### src/rtl/io_clk_divider_bank.sv
// Bank of independent single-clock dividers with an ACK/REQ config port.
// Staged configs take effect only at a period boundary so every output stays glitch-free.
module io_clk_divider_bank #(
    parameter int DATABITWIDTH = 16,
    parameter int CHANNELS     = 4,
    parameter int DIVBITS      = 14
) (
    input  logic                    sys_clk,
    input  logic                    sync_rst,
    input  logic                    clk_en,
    input  logic                    ConfigACK,
    output logic                    ConfigREQ,
    input  logic                    LoadEn,
    input  logic [15:0]             ConfigWordIn,
    input  logic [3:0]              ConfigChanIn,
    input  logic [3:0]              ConfigRegDestIn,
    output logic                    ResponseACK,
    input  logic                    ResponseREQ,
    output logic [3:0]              ResponseRegDestOut,
    output logic [DATABITWIDTH-1:0] ResponseDataOut,
    output logic [CHANNELS-1:0]     divided_clk,
    output logic [CHANNELS-1:0]     divided_strobe,
    output logic [CHANNELS-1:0]     ChannelPending
);

    // Enable and mode bits survive; divisor bits above DIVBITS are stored as 0.
    localparam logic [15:0] CFG_MASK = 16'hC000 | 16'((32'd1 << DIVBITS) - 32'd1);

    logic [CHANNELS-1:0][15:0] w_active_all;
    logic [CHANNELS-1:0]       w_pending;
    logic [CHANNELS-1:0]       w_clk_all;
    logic [CHANNELS-1:0]       w_stb_all;
    logic [CHANNELS-1:0]       w_sel;
    logic                      w_chan_pending;
    logic                      w_wr_accept;
    logic [15:0]               w_rd_cfg;

    // Out-of-range channel indices match nothing: reads give 0, writes land nowhere.
    always_comb begin
        w_sel          = '0;
        w_chan_pending = 1'b0;
        w_rd_cfg       = '0;
        for (int i = 0; i < CHANNELS; i++) begin
            if (ConfigChanIn == 4'(i)) begin
                w_sel[i]       = 1'b1;
                w_chan_pending = w_pending[i];
                w_rd_cfg       = w_active_all[i];
            end
        end
    end

    assign w_wr_accept        = ConfigACK && !LoadEn && clk_en && !w_chan_pending;
    assign ConfigREQ          = LoadEn ? ResponseREQ : (clk_en && !w_chan_pending);
    assign ResponseACK        = ConfigACK && LoadEn;
    assign ResponseRegDestOut = ConfigRegDestIn;
    assign ResponseDataOut    = DATABITWIDTH'(w_rd_cfg);

    assign ChannelPending = w_pending;
    assign divided_clk    = w_clk_all;
    assign divided_strobe = w_stb_all;

    for (genvar g = 0; g < CHANNELS; g++) begin : g_chan
        logic [15:0]        r_active_cfg;
        logic [15:0]        r_pending_cfg;
        logic [DIVBITS-1:0] r_cnt;
        logic               r_pend;
        logic               r_clk;
        logic               r_stb;

        logic               w_term;
        logic [15:0]        w_act_nxt;
        logic [15:0]        w_pcfg_nxt;
        logic [DIVBITS-1:0] w_cnt_nxt;
        logic               w_pend_nxt;
        logic               w_clk_nxt;
        logic               w_stb_nxt;

        assign w_term = (r_cnt == r_active_cfg[DIVBITS-1:0]);

        always_comb begin
            w_act_nxt  = r_active_cfg;
            w_pcfg_nxt = r_pending_cfg;
            w_pend_nxt = r_pend;
            w_cnt_nxt  = r_cnt;
            w_clk_nxt  = r_clk;
            w_stb_nxt  = 1'b0;
            if (!r_active_cfg[15]) begin
                // Idle channel: a staged config starts cleanly from count 0, output low.
                w_cnt_nxt = '0;
                w_clk_nxt = 1'b0;
                if (r_pend) begin
                    w_act_nxt  = r_pending_cfg;
                    w_pend_nxt = 1'b0;
                end
            end else if (w_term) begin
                w_cnt_nxt = '0;
                w_clk_nxt = !r_active_cfg[14] && !r_clk;
                w_stb_nxt = r_active_cfg[14];
                if (r_pend) begin
                    w_act_nxt  = r_pending_cfg;
                    w_pend_nxt = 1'b0;
                    if (!r_pending_cfg[15] || r_pending_cfg[14]) begin
                        w_clk_nxt = 1'b0;
                    end
                    if (!r_pending_cfg[15] || !r_pending_cfg[14]) begin
                        w_stb_nxt = 1'b0;
                    end
                end
            end else begin
                w_cnt_nxt = r_cnt + DIVBITS'(1);
            end
            // A write is only accepted with nothing pending, so it never races an apply.
            if (w_wr_accept && w_sel[g]) begin
                w_pcfg_nxt = ConfigWordIn & CFG_MASK;
                w_pend_nxt = 1'b1;
            end
        end

        always_ff @(posedge sys_clk) begin
            if (sync_rst) begin
                r_active_cfg  <= '0;
                r_pending_cfg <= '0;
                r_cnt         <= '0;
                r_pend        <= 1'b0;
                r_clk         <= 1'b0;
                r_stb         <= 1'b0;
            end else if (clk_en) begin
                r_active_cfg  <= w_act_nxt;
                r_pending_cfg <= w_pcfg_nxt;
                r_cnt         <= w_cnt_nxt;
                r_pend        <= w_pend_nxt;
                r_clk         <= w_clk_nxt;
                r_stb         <= w_stb_nxt;
            end
        end

        assign w_active_all[g] = r_active_cfg;
        assign w_pending[g]    = r_pend;
        assign w_clk_all[g]    = r_clk;
        assign w_stb_all[g]    = r_stb;
    end

endmodule
### config.mk
export PLATFORM = asap7
export DESIGN_NAME = io_clk_divider_bank
export DESIGN_NICKNAME = d
export VERILOG_FILES = /design/src/rtl/io_clk_divider_bank.sv
export SDC_FILE = /design/constraint.sdc
export NUM_CORES = 1
export LEC_CHECK = 0
export ABC_CLOCK_PERIOD_IN_PS = 339
export BUFFER_PORTS_ARGS = -buffer_cell BUFx2_ASAP7_75t_R
export CAP_MARGIN = 20
export CORE_UTILIZATION = 60
export CORNER = BC
export DETAILED_ROUTE_END_ITERATION = 6
export GPL_ROUTABILITY_DRIVEN = 0
export HOLD_SLACK_MARGIN = 10.0
export PLACE_DENSITY = 0.87
export SLEW_MARGIN = 0
export SYNTH_ARGS = -nofsm -noshare
export SYNTH_HDL_FRONTEND = slang
export SYNTH_SLANG_ARGS = --single-unit
### constraint.sdc
# times in ps, capacitances in fF
create_clock -name sys_clk -period 339 [get_ports sys_clk]
set_input_delay 50.85 -clock sys_clk [delete_from_list [all_inputs] [get_ports sys_clk]]
set_output_delay 50.85 -clock sys_clk [all_outputs]
set_load 2 [all_outputs]
==> run_results.csv, run 1 <==
group,metric,value,unit
outcome,outcome,"finished, violations left",
outcome,violations,"max-slew violations",
route,firstDrtPassIters,4,
route,drcViolationCount,0,
sta,tightest_slew,321,ps
worst_setup_path,start_kind,"input pin",
pwr,powerDensity,11500,nW/um2
sta,slew_viol_final,7,
worst_setup_path,path_max_fanout,22,
route,drt_iter0_drc,473,
cells_and_area,diodes,0,
place,dp_hpwl,2230,um
worst_setup_path,reg2reg_from,"g_chan[0].r_cnt[8]",
floorplanning,rows,57,
hold_path,min_from,"ConfigWordIn[14]",
worst_setup_path,r2r_setup_slack,78,ps
pwr,vdd.ir_drop.worst,4.66,mV
global_route,grt_pass1_vias,8545,
place,place_area,149,um2
sta,slew_headroom,-0.00200,
floorplanning,io_pins,64,
synthesis,syn_inst,981,
floorplanning,core_area,241,um2
clock_network,cts_tree,"done",
route,num_vias,9997,
worst_setup_path,crit_required,288,ps
synthesis,async_flop_share,0,
cells_and_area,drive_above_1_share,0.262,
floorplanning,die_h,17.7,um
sta,worst_clock_skew,7.05,ps
synthesis,yosys_warnings,1,
route,ant_nets,0,
worst_setup_path,path_class,"in2out",
clock_network,cts_buffers,17,
sta,setup_tns,0,ps
sta,fin_crit_sh,0.822,
route,wirelength_m2,1190,um
synthesis,synth.top_cells.by_count,"DFFHQNx1, AOI221x1, AND3x1, BUFx2, NOR2x1",
route,routed_wirelength,3100,um
route,wl_per_cell,2.79,um
place,port_buffers,55,
global_route,grt_max_degree,128,
clock_network,insertion_delay,68,ps
synthesis,yosysTopAreaCellShare,0.387,
route,avgViaCountPerCell,9.00,
route,m4WireLength,373,um
synthesis,syn_nets,1011,
synthesis,synth_top_cells_by_area,"DFFHQNx1, AOI221x1, AND3x1, NOR2x1, BUFx2",
floorplanning,dieArea,313,um2
worst_setup_path,r2r_end,"g_chan[0].r_pend",
cells_and_area,fill_cells,1019,
floorplanning,start_util,0.613,
cells_and_area,final_nets,1014,
route,top_layer,"M5",
sta,finalHoldViolations,0,
hold_path,hp-class,"in2reg",
cells_and_area,area_delta_synth_final,6.91,%
sta,period_needed,279,ps
worst_setup_path,r2r_cells,5,
clock_network,cts-root-buf,"BUFx4",
sta,rsz0062_at_grt,"false",
worst_setup_path,cp.arrival,228,ps
synthesis,yosysTopAreaCell,"DFFHQNx1",
synthesis,synth_seq_cells,196,
sta,setup_viol,0,
synthesis,synth_area,148,um2
flow_run,max-cap-violations,0,
synthesis,ys_seq_area_frac,0.387,
global_route,overflow,0,
clock_network,cts.sinks,196,
synthesis,avgSynthCellArea,0.151,um2
synthesis,yosys_most_used_dff,"DFFHQNx1",
sta,max_freq,3.59,GHz
pwr,p_leak,87.8,nW
floorplanning,die_w,17.7,um
clock_network,clk_pin_slew,17,ps
clock_network,htree_levels,4,
worst_setup_path,cp-end-kind,"output pin",
synthesis,synth.most_common_cell,"DFFHQNx1",
hold_path,holdPathStages,3,
clock_network,postCtsSetupRepairBufs,0,
global_route,grt_use_total,0.117,
hold_path,hold_end,"g_chan[3].r_pending_cfg[14]",
synthesis,synth.distinct_cells,37,
cells_and_area,final_area,158,um2
global_route,grt_pass1_wl,4730,um
clock_network,cts_max_path_buffers,2,
route,wl_m3,1460,um
==> routing by layer <==
| layer | global-route usage | vias up |
|---|---|---|
| M6 | 0 | 0 |
| M4 | 0.0316 | 87 |
| M2 | 0.295 | 5446 |
| M1 | - | 3648 |
| M3 | 0.220 | 816 |
| M7 | 0 | - |
| M5 | 0.0262 | 0 |
==> state kept, by name (all words and copies together), names as in the netlist <==
register,count
g_chan.r_active_cfg,64
g_chan.r_clk,4
g_chan.r_cnt,56
g_chan.r_pend,4
g_chan.r_pending_cfg,64
g_chan.r_stb,4
==> metrics by stage <==
stage          power (W)  instances  setup WS (ps)  hold slack, ps  utilization
6_report         0.00181       1111           60.3            11.9        0.655
2_1_floorplan   0.000997        981            110            40.3            -
3_3_place_gp     0.00101       1066           63.1            42.0        0.617
4_1_cts          0.00180       1111           69.0            10.7        0.655
3_5_place_dp     0.00102       1066           59.7            41.9        0.617
5_1_grt          0.00183       1111           59.2            10.9        0.655
==> logic make-up after synthesis <==
| group | count (synthesis) | share of synthesized area |
|---|---|---|
| buf+inv | 148 | 0.0691 |
| simple gates | 343 | 0.211 |
| compound gates | 233 | 0.267 |
| flops | 196 | 0.387 |
| xor+xnor | 61 | 0.0664 |
==> layout make-up <==
class                   count  area [um2]  share of cell area
well taps                 114        3.32              0.0211
clock inverters            14        4.52              0.0286
clock buffers              18        3.81              0.0241
inverters                  48        2.10              0.0133
flip-flops and latches    196        57.2               0.362
multi-input cells         637        80.4               0.509
repair buffers             84        6.60              0.0418
==> cells in the final DEF, fill, tap and decap left out, drive strengths merged, types with 27 or more instances in the layout <==
master,count
AND3,97
NOR2,76
OR3,36
DFFHQN,196
AOI221,126
OAI21,33
INV,51
OR4,27
XOR2,38
NAND2,39
BUF,102
==> how the worst max path moves through the flow <==
stage          depth (start not counted)               start                           to  slack [ps]
6_report                               6     ConfigChanIn[1]           ResponseDataOut[4]          60
5_1_grt                                6     ConfigChanIn[1]           ResponseDataOut[3]          59
4_1_cts                                6     ConfigChanIn[1]           ResponseDataOut[3]          69
3_5_place_dp                           6     ConfigChanIn[0]  g_chan[3].r_pending_cfg[12]          60
3_3_place_gp                           6     ConfigChanIn[0]   g_chan[3].r_pending_cfg[1]          63
2_1_floorplan                          6  g_chan[2].r_cnt[6]              g_chan[2].r_clk         110
==> critical path: stages <==
cell and delay, ps:
BUFx2 15, INVx1 9, OR4x1 69, OA222x2 47
OAI21x1 7, BUFx2 18
==> repair_timing <==
item / in CTS / in global routing
hold endpoints to repair: 25 / 0
hold buffers: 13 / 0
setup endpoints to repair: 0 / 0
gates resized for setup: 0 / 0
==> report_power, final <==
part	internal [W]	switching (W)	total [W]	leakage, nW
Combinational	0.0000344	0.0000704	0.000105	49.6
Clock	0.000380	0.000440	0.000820	5.83
Sequential	0.000876	0.00000695	0.000883	32.3
Total	0.00129	0.000518	0.00181	87.8
Power figures use the tool's default switching activity.
==> run 2, diff against run 1 <==
--- a/config.mk
+++ b/config.mk
@@ -5,7 +5,8 @@
 export SDC_FILE = /design/constraint.sdc
 export NUM_CORES = 1
 export LEC_CHECK = 0
-export ABC_CLOCK_PERIOD_IN_PS = 339
+export ABC_AREA = 1
+export ABC_CLOCK_PERIOD_IN_PS = 282
 export BUFFER_PORTS_ARGS = -buffer_cell BUFx2_ASAP7_75t_R
 export CAP_MARGIN = 20
 export CORE_UTILIZATION = 60
@@ -13,7 +14,7 @@
 export DETAILED_ROUTE_END_ITERATION = 6
 export GPL_ROUTABILITY_DRIVEN = 0
 export HOLD_SLACK_MARGIN = 10.0
-export PLACE_DENSITY = 0.87
+export PLACE_DENSITY = 0.86
 export SLEW_MARGIN = 0
 export SYNTH_ARGS = -nofsm -noshare
 export SYNTH_HDL_FRONTEND = slang
==> constraint.sdc (replaced) <==
# times in ps, capacitances in fF
create_clock -name sys_clk -period 282 [get_ports sys_clk]
set_input_delay 42.3 -clock sys_clk [delete_from_list [all_inputs] [get_ports sys_clk]]
set_output_delay 42.3 -clock sys_clk [all_outputs]
set_load 2 [all_outputs]
==> run 2 against run 1 <==
The flow now finishes without violations. Cell count rose by 36%. Sequential cell count unchanged. Cell area rose by 19%. Die area increased by 18%. Total power up 20%.
==> run_results.csv, run 2 <==
group,metric,value,unit
route,wirelength_m2,1330,um
synthesis,avgSynthCellArea,0.131,um2
global_route,grt_busiest_layer,"M2",
synthesis,synth.top_cells.by_count,"DFFHQNx1, INVx1, OAI21x1, AOI21x1, NAND3x1",
synthesis,synth_area,178,um2
worst_setup_path,cp-end-kind,"output pin",
sta,tightest_slew,194,ps
pwr,p_leak,119,nW
synthesis,yosys_most_used_dff,"DFFHQNx1",
floorplanning,core_area,292,um2
pwr,vdd.ir_drop.worst,5.23,mV
synthesis,syn_nets,1385,
sta,finalHoldViolations,0,
global_route,grt_pass1_vias,10519,
route,num_vias,11741,
synthesis,syn_inst,1355,
clock_network,cts_buffers,17,
floorplanning,start_util,0.610,
floorplanning,die_h,19.2,um
place,port_buffers,55,
clock_network,cts_max_path_buffers,2,
hold_path,hp-class,"in2reg",
flow_run,max-cap-violations,0,
global_route,grt_use_total,0.120,
route,drcViolationCount,0,
worst_setup_path,cp.arrival,230,ps
sta,fin_crit_sh,0.966,
cells_and_area,drive_above_1_share,0.209,
cells_and_area,final_nets,1400,
sta,slew_headroom,0.392,
floorplanning,rows,63,
route,avgViaCountPerCell,7.79,
worst_setup_path,start_kind,"flop",
synthesis,yosysTopAreaCell,"DFFHQNx1",
clock_network,clk_pin_slew,14,ps
route,wl_per_cell,2.39,um
sta,worst_clock_skew,5.69,ps
global_route,grt_pass1_wl,5590,um
outcome,outcome,"complete, no violations",
global_route,overflow,0,
cells_and_area,post-route-util,0.646,
clock_network,htree_levels,4,
route,routed_wirelength,3610,um
sta,setup_viol,0,
clock_network,cts.sinks,196,
route,firstDrtPassIters,4,
cells_and_area,diodes,0,
pwr,powerDensity,11500,nW/um2
cells_and_area,final_common_cell,"DFFHQNx1",
route,wl_m3,1810,um
sta,period_needed,272,ps
worst_setup_path,path_class,"reg2out",
floorplanning,dieArea,370,um2
clock_network,cts_tree,"done",
synthesis,synth_seq_cells,196,
floorplanning,die_w,19.2,um
place,pre_cts_ws,31.7,ps
synthesis,synth_top_cells_by_area,"DFFHQNx1, NAND3x1, OAI21x1, AOI21x1, XOR2x2",
route,drt_iter0_drc,326,
global_route,grt_max_degree,77,
worst_setup_path,path_max_fanout,5,
floorplanning,io_pins,64,
synthesis,synth.most_common_cell,"DFFHQNx1",
clock_network,cts-root-buf,"BUFx4",
synthesis,ys_seq_area_frac,0.321,
sta,slew_viol_final,0,
cells_and_area,area_delta_synth_final,5.87,%
worst_setup_path,crit_required,240,ps
place,dp_hpwl,2670,um
synthesis,yosysTopAreaCellShare,0.321,
route,m4WireLength,391,um
global_route,use_m2,0.287,
global_route,grtUsagem3,0.247,
cells_and_area,reg.largest.list,"g_chan.r_active_cfg x64, g_chan.r_pending_cfg x64, g_chan.r_cnt x56",
sta,setup_tns,0,ps
synthesis,synth.distinct_cells,31,
sta,max_freq,3.67,GHz
cells_and_area,final_cell_mix,"DFFHQNx1, INVx1, OAI21x1",
sta,setup_slack,9.57,ps
global_route,use_m4,0.0270,
clock_network,insertion_delay,66,ps
synthesis,yosys_warnings,1,
route,ant_nets,0,
synthesis,async_flop_share,0,
sta,rsz0062_at_grt,"false",
## run 2: changes by cell type in the layout (fill, tap and decap cells not counted), moves of 33 or more
cell	previous run	this run
AOI221x1	126	0
OR3x1	36	3
AOI21x1	2	137
AND3x1	97	13
NAND3x1	0	129
INVx1	48	188
OAI21x1	33	138
NAND2x1	39	92
## run 2: cell type report
class / instances / area (um2)
multi-input cells: 850 / 104
fillers: 1355 / 104
flip-flops and latches: 196 / 57.2
repair buffers: 113 / 9.68
inverters: 192 / 8.50
clock buffers: 24 / 4.97
well taps: 126 / 3.67
clock inverters: 7 / 0.860
## run 2: path summary, 6_finish.rpt
| check | startpoint | end | slack, ps | cells after the start |
|---|---|---|---|---|
| worst max register to register | g_chan[0].r_cnt[4] | g_chan[0].r_pend | 40 | 8 |
| worst min register to register | g_chan[1].r_clk | g_chan[1].r_clk | 37 | 1 |
| worst min-delay path | sync_rst | g_chan[3].r_active_cfg[3] | 12 | 3 |
| worst max-delay path | g_chan[3].r_pend | ConfigREQ | 10 | 6 |
## run 2: metal layers
layer,vias to the layer above,part of all wire
M1,4446,-
M2,6471,0.37
M3,748,0.50
M4,72,0.11
M5,4,0.019
M6,0,0.00028
M7,-,0
## run 2: cell families after synthesis
group / after synthesis / share of synthesized area
AND/OR/NAND/NOR: 401 / 0.262
AO/OA/AOI/OAI: 349 / 0.230
buffers and inverters: 309 / 0.0976
flip-flops: 196 / 0.321
XOR/XNOR: 100 / 0.0900
## run 2: repair_timing
action / 4_1_cts / 5_1_grt
hold buffers: 18 / 0
gates cloned: 0 / 0
setup endpoints to repair: 1 / 1
setup buffers: 0 / 7
endpoints found under the hold margin: 72 / 0
resized for setup: 2 / 1
## run 2: through the flow
step	hold slack, ps	cell area, um2	std cells	total power [W]
6_report	12.2	189	1508	0.00218
5_1_grt	11.1	189	1508	0.00221
4_1_cts	12.1	188	1501	0.00217
3_5_place_dp	36.3	181	1452	0.00128
3_3_place_gp	36.2	181	1452	0.00128
2_1_floorplan	35.4	178	1355	0.00126
## run 2: critical path, cell delays in order, from the launching register on
cell and delay, ps:
DFFHQNx2 51, INVx2 20, AOI21x1 13, NAND2x1 21, NOR2x1 20, AO21x1 21
BUFx2 16
## run 2: where the power goes
group	internal (W)	switching, W	total, W
clock	0.000511	0.000411	0.000922
combinational	0.0000533	0.000138	0.000191
sequential	0.00106	0.00000701	0.00106
==> run 3, diff against run 2 <==
--- a/config.mk
+++ b/config.mk
@@ -14,7 +14,7 @@
 export DETAILED_ROUTE_END_ITERATION = 6
 export GPL_ROUTABILITY_DRIVEN = 0
 export HOLD_SLACK_MARGIN = 10.0
-export PLACE_DENSITY = 0.86
+export PLACE_DENSITY_LB_ADDON = 0.3
 export SLEW_MARGIN = 0
 export SYNTH_ARGS = -nofsm -noshare
 export SYNTH_HDL_FRONTEND = slang
==> run 3 against run 2 <==
Maximum frequency increased by 0.74%. Clock skew decreased by 0.62 ps. Cell count decreased by 0.13%. Total power increased by 1.0%. Global-route usage decreased by 0.34 points. Critical path depth unchanged. First-iteration DRC count decreased by 43%. Sequential cell count unchanged. Critical path type unchanged. Critical endpoint unchanged.
==> run_results.csv, run 3 (same netlist as run 2, synthesis figures left out) <==
group,metric,value,unit
sta,slew_headroom,0.238,
floorplanning,io_pins,64,
floorplanning,rows,63,
floorplanning,core_area,292,um2
floorplanning,start_util,0.610,
place,dp_hpwl,2580,um
global_route,grt_pass1_wl,5460,um
route,drcViolationCount,0,
route,wirelength_m2,1400,um
cells_and_area,post-route-util,0.646,
worst_setup_path,cp.arrival,228,ps
route,ant_nets,0,
worst_setup_path,slowest_delay,54,ps
outcome,outcome,"complete, no violations",
sta,setup_viol,0,
place,port_buffers,55,
worst_setup_path,setup.worst_path.start,"g_chan[3].r_pend",
pwr,vdd.ir_drop.worst,6.78,mV
cells_and_area,drive_above_1_share,0.207,
clock_network,htree_levels,4,
route,routed_wirelength,3480,um
route,num_vias,11457,
hold_path,min_from,"ConfigWordIn[13]",
sta,period_needed,270,ps
global_route,grt_use_total,0.117,
cells_and_area,area_delta_synth_final,5.87,%
floorplanning,dieArea,370,um2
worst_setup_path,reg2reg_from,"g_chan[3].r_cnt[5]",
flow_run,max-cap-violations,0,
cells_and_area,final_nets,1397,
sta,slew_viol_final,0,
worst_setup_path,path_max_fanout,5,
global_route,overflow,0,
sta,setup_tns,0,ps
worst_setup_path,path_class,"reg2out",
global_route,grt_max_degree,67,
route,drt_iter0_drc,186,
worst_setup_path,crit_required,240,ps
clock_network,cts_buffers,17,
route,wl_m3,1710,um
clock_network,insertion_delay,66,ps
cells_and_area,reg.largest.list,"g_chan.r_active_cfg x64, g_chan.r_pending_cfg x64, g_chan.r_cnt x56",
global_route,grt_pass1_vias,10285,
cells_and_area,final_common_cell,"DFFHQNx1",
clock_network,cts-root-buf,"BUFx4",
worst_setup_path,crit_family,"flip-flops",
clock_network,cts.sinks,196,
cells_and_area,final_cell_mix,"DFFHQNx1, INVx1, OAI21x1",
sta,finalHoldViolations,0,
sta,fin_crit_sh,0.959,
route,firstDrtPassIters,4,
pwr,p_leak,118,nW
worst_setup_path,cpMaxStageDelayCell,"DFFHQNx2",
sta,rsz0062_at_grt,"false",
clock_network,cts_max_path_buffers,2,
hold_path,hp-class,"in2reg",
cells_and_area,diodes,0,
worst_setup_path,cp_cell_sequence,"INVx2 -> AOI21x1 -> NAND2x1 -> NOR2x1 -> AO21x1 -> BUFx2",
sta,max_freq,3.70,GHz
worst_setup_path,cp-end-kind,"output pin",
clock_network,cts_tree,"done",
floorplanning,die_h,19.2,um
floorplanning,die_w,19.2,um
sta,tightest_slew,244,ps
route,avgViaCountPerCell,7.61,
worst_setup_path,critical_path_buf_inv_count,2,
clock_network,clk_pin_slew,14,ps
route,m4WireLength,326,um
worst_setup_path,start_kind,"flop",
route,wl_per_cell,2.31,um
sta,worst_clock_skew,5.06,ps
pwr,powerDensity,11700,nW/um2
==> run 3: cell count changes in the layout (fill, tap and decap cells not counted) <==
cell / previous run / this run
BUFx3: 27 / 23
BUFx2: 71 / 74
BUFx24: 1 / 2
BUFx4f: 2 / 1
BUFx6f: 14 / 13
INVx1: 188 / 189
INVx2: 2 / 1
INVx3: 4 / 5
INVx5: 2 / 1
==> run 3: final cells by class <==
class	instances	area (um2)
Fill cell	1446	104
Clock inverter	7	0.831
Timing Repair Buffer	110	9.49
Tap cell	126	3.67
Sequential cell	196	57.2
Clock buffer	25	5.21
Inverter	192	8.49
Multi-Input combinational cell	850	104
==> run 3: where the power goes <==
group	leakage, nW	switching, W	internal [W]	total [W]
Clock	5.45	0.000412	0.000534	0.000946
Combinational	80.5	0.000137	0.0000532	0.000191
Sequential	32.4	0.00000690	0.00106	0.00106
Total	118	0.000556	0.00164	0.00220
==> run 3: worst reg2reg max path: stages (launching register included) <==
cell and delay [ps]:
DFFHQNx1 56, XNOR2x2 32, NAND2x1 9, NOR2x1 10
NAND2x1 10, OAI21x1 11, NAND2x1 39, NAND2x2 38
AOI22x1 22
==> run 3: final timing paths <==
path	endpoint	slack (ps)	cells past startpoint
worst max-delay path	ConfigREQ	12	6
worst min-delay path	g_chan[1].r_pending_cfg[13]	16	4
worst max register to register	g_chan[3].r_clk	41	8
worst min register to register	g_chan[3].r_clk	37	1
==> run 3: per-stage QoR <==
stage	setup slack [ps]	instance area, um2	cells	total power [W]	hold slack [ps]
2_1_floorplan	67.5	178	1355	0.00126	35.4
3_3_place_gp	43.2	181	1451	0.00128	36.3
3_5_place_dp	38.1	181	1452	0.00128	36.3
4_1_cts	5.00	188	1503	0.00220	13.9
5_1_grt	3.17	189	1506	0.00224	12.7
6_report	11.6	189	1506	0.00220	16.3
==> run 3: timing repair <==
action | CTS | global route
hold buffers | 19 | 0
gates resized for setup | 1 | 1
hold endpoints to repair | 71 | 0
setup buffers | 0 | 3
endpoints found under the setup margin | 1 | 1
==> run 3: metal layers <==
layer	GRT usage	up-vias
M1	-	4441
M6	0.000171	0
M7	0	-
M4	0.0267	46
M2	0.289	6423
M5	0.0156	2
M3	0.237	545
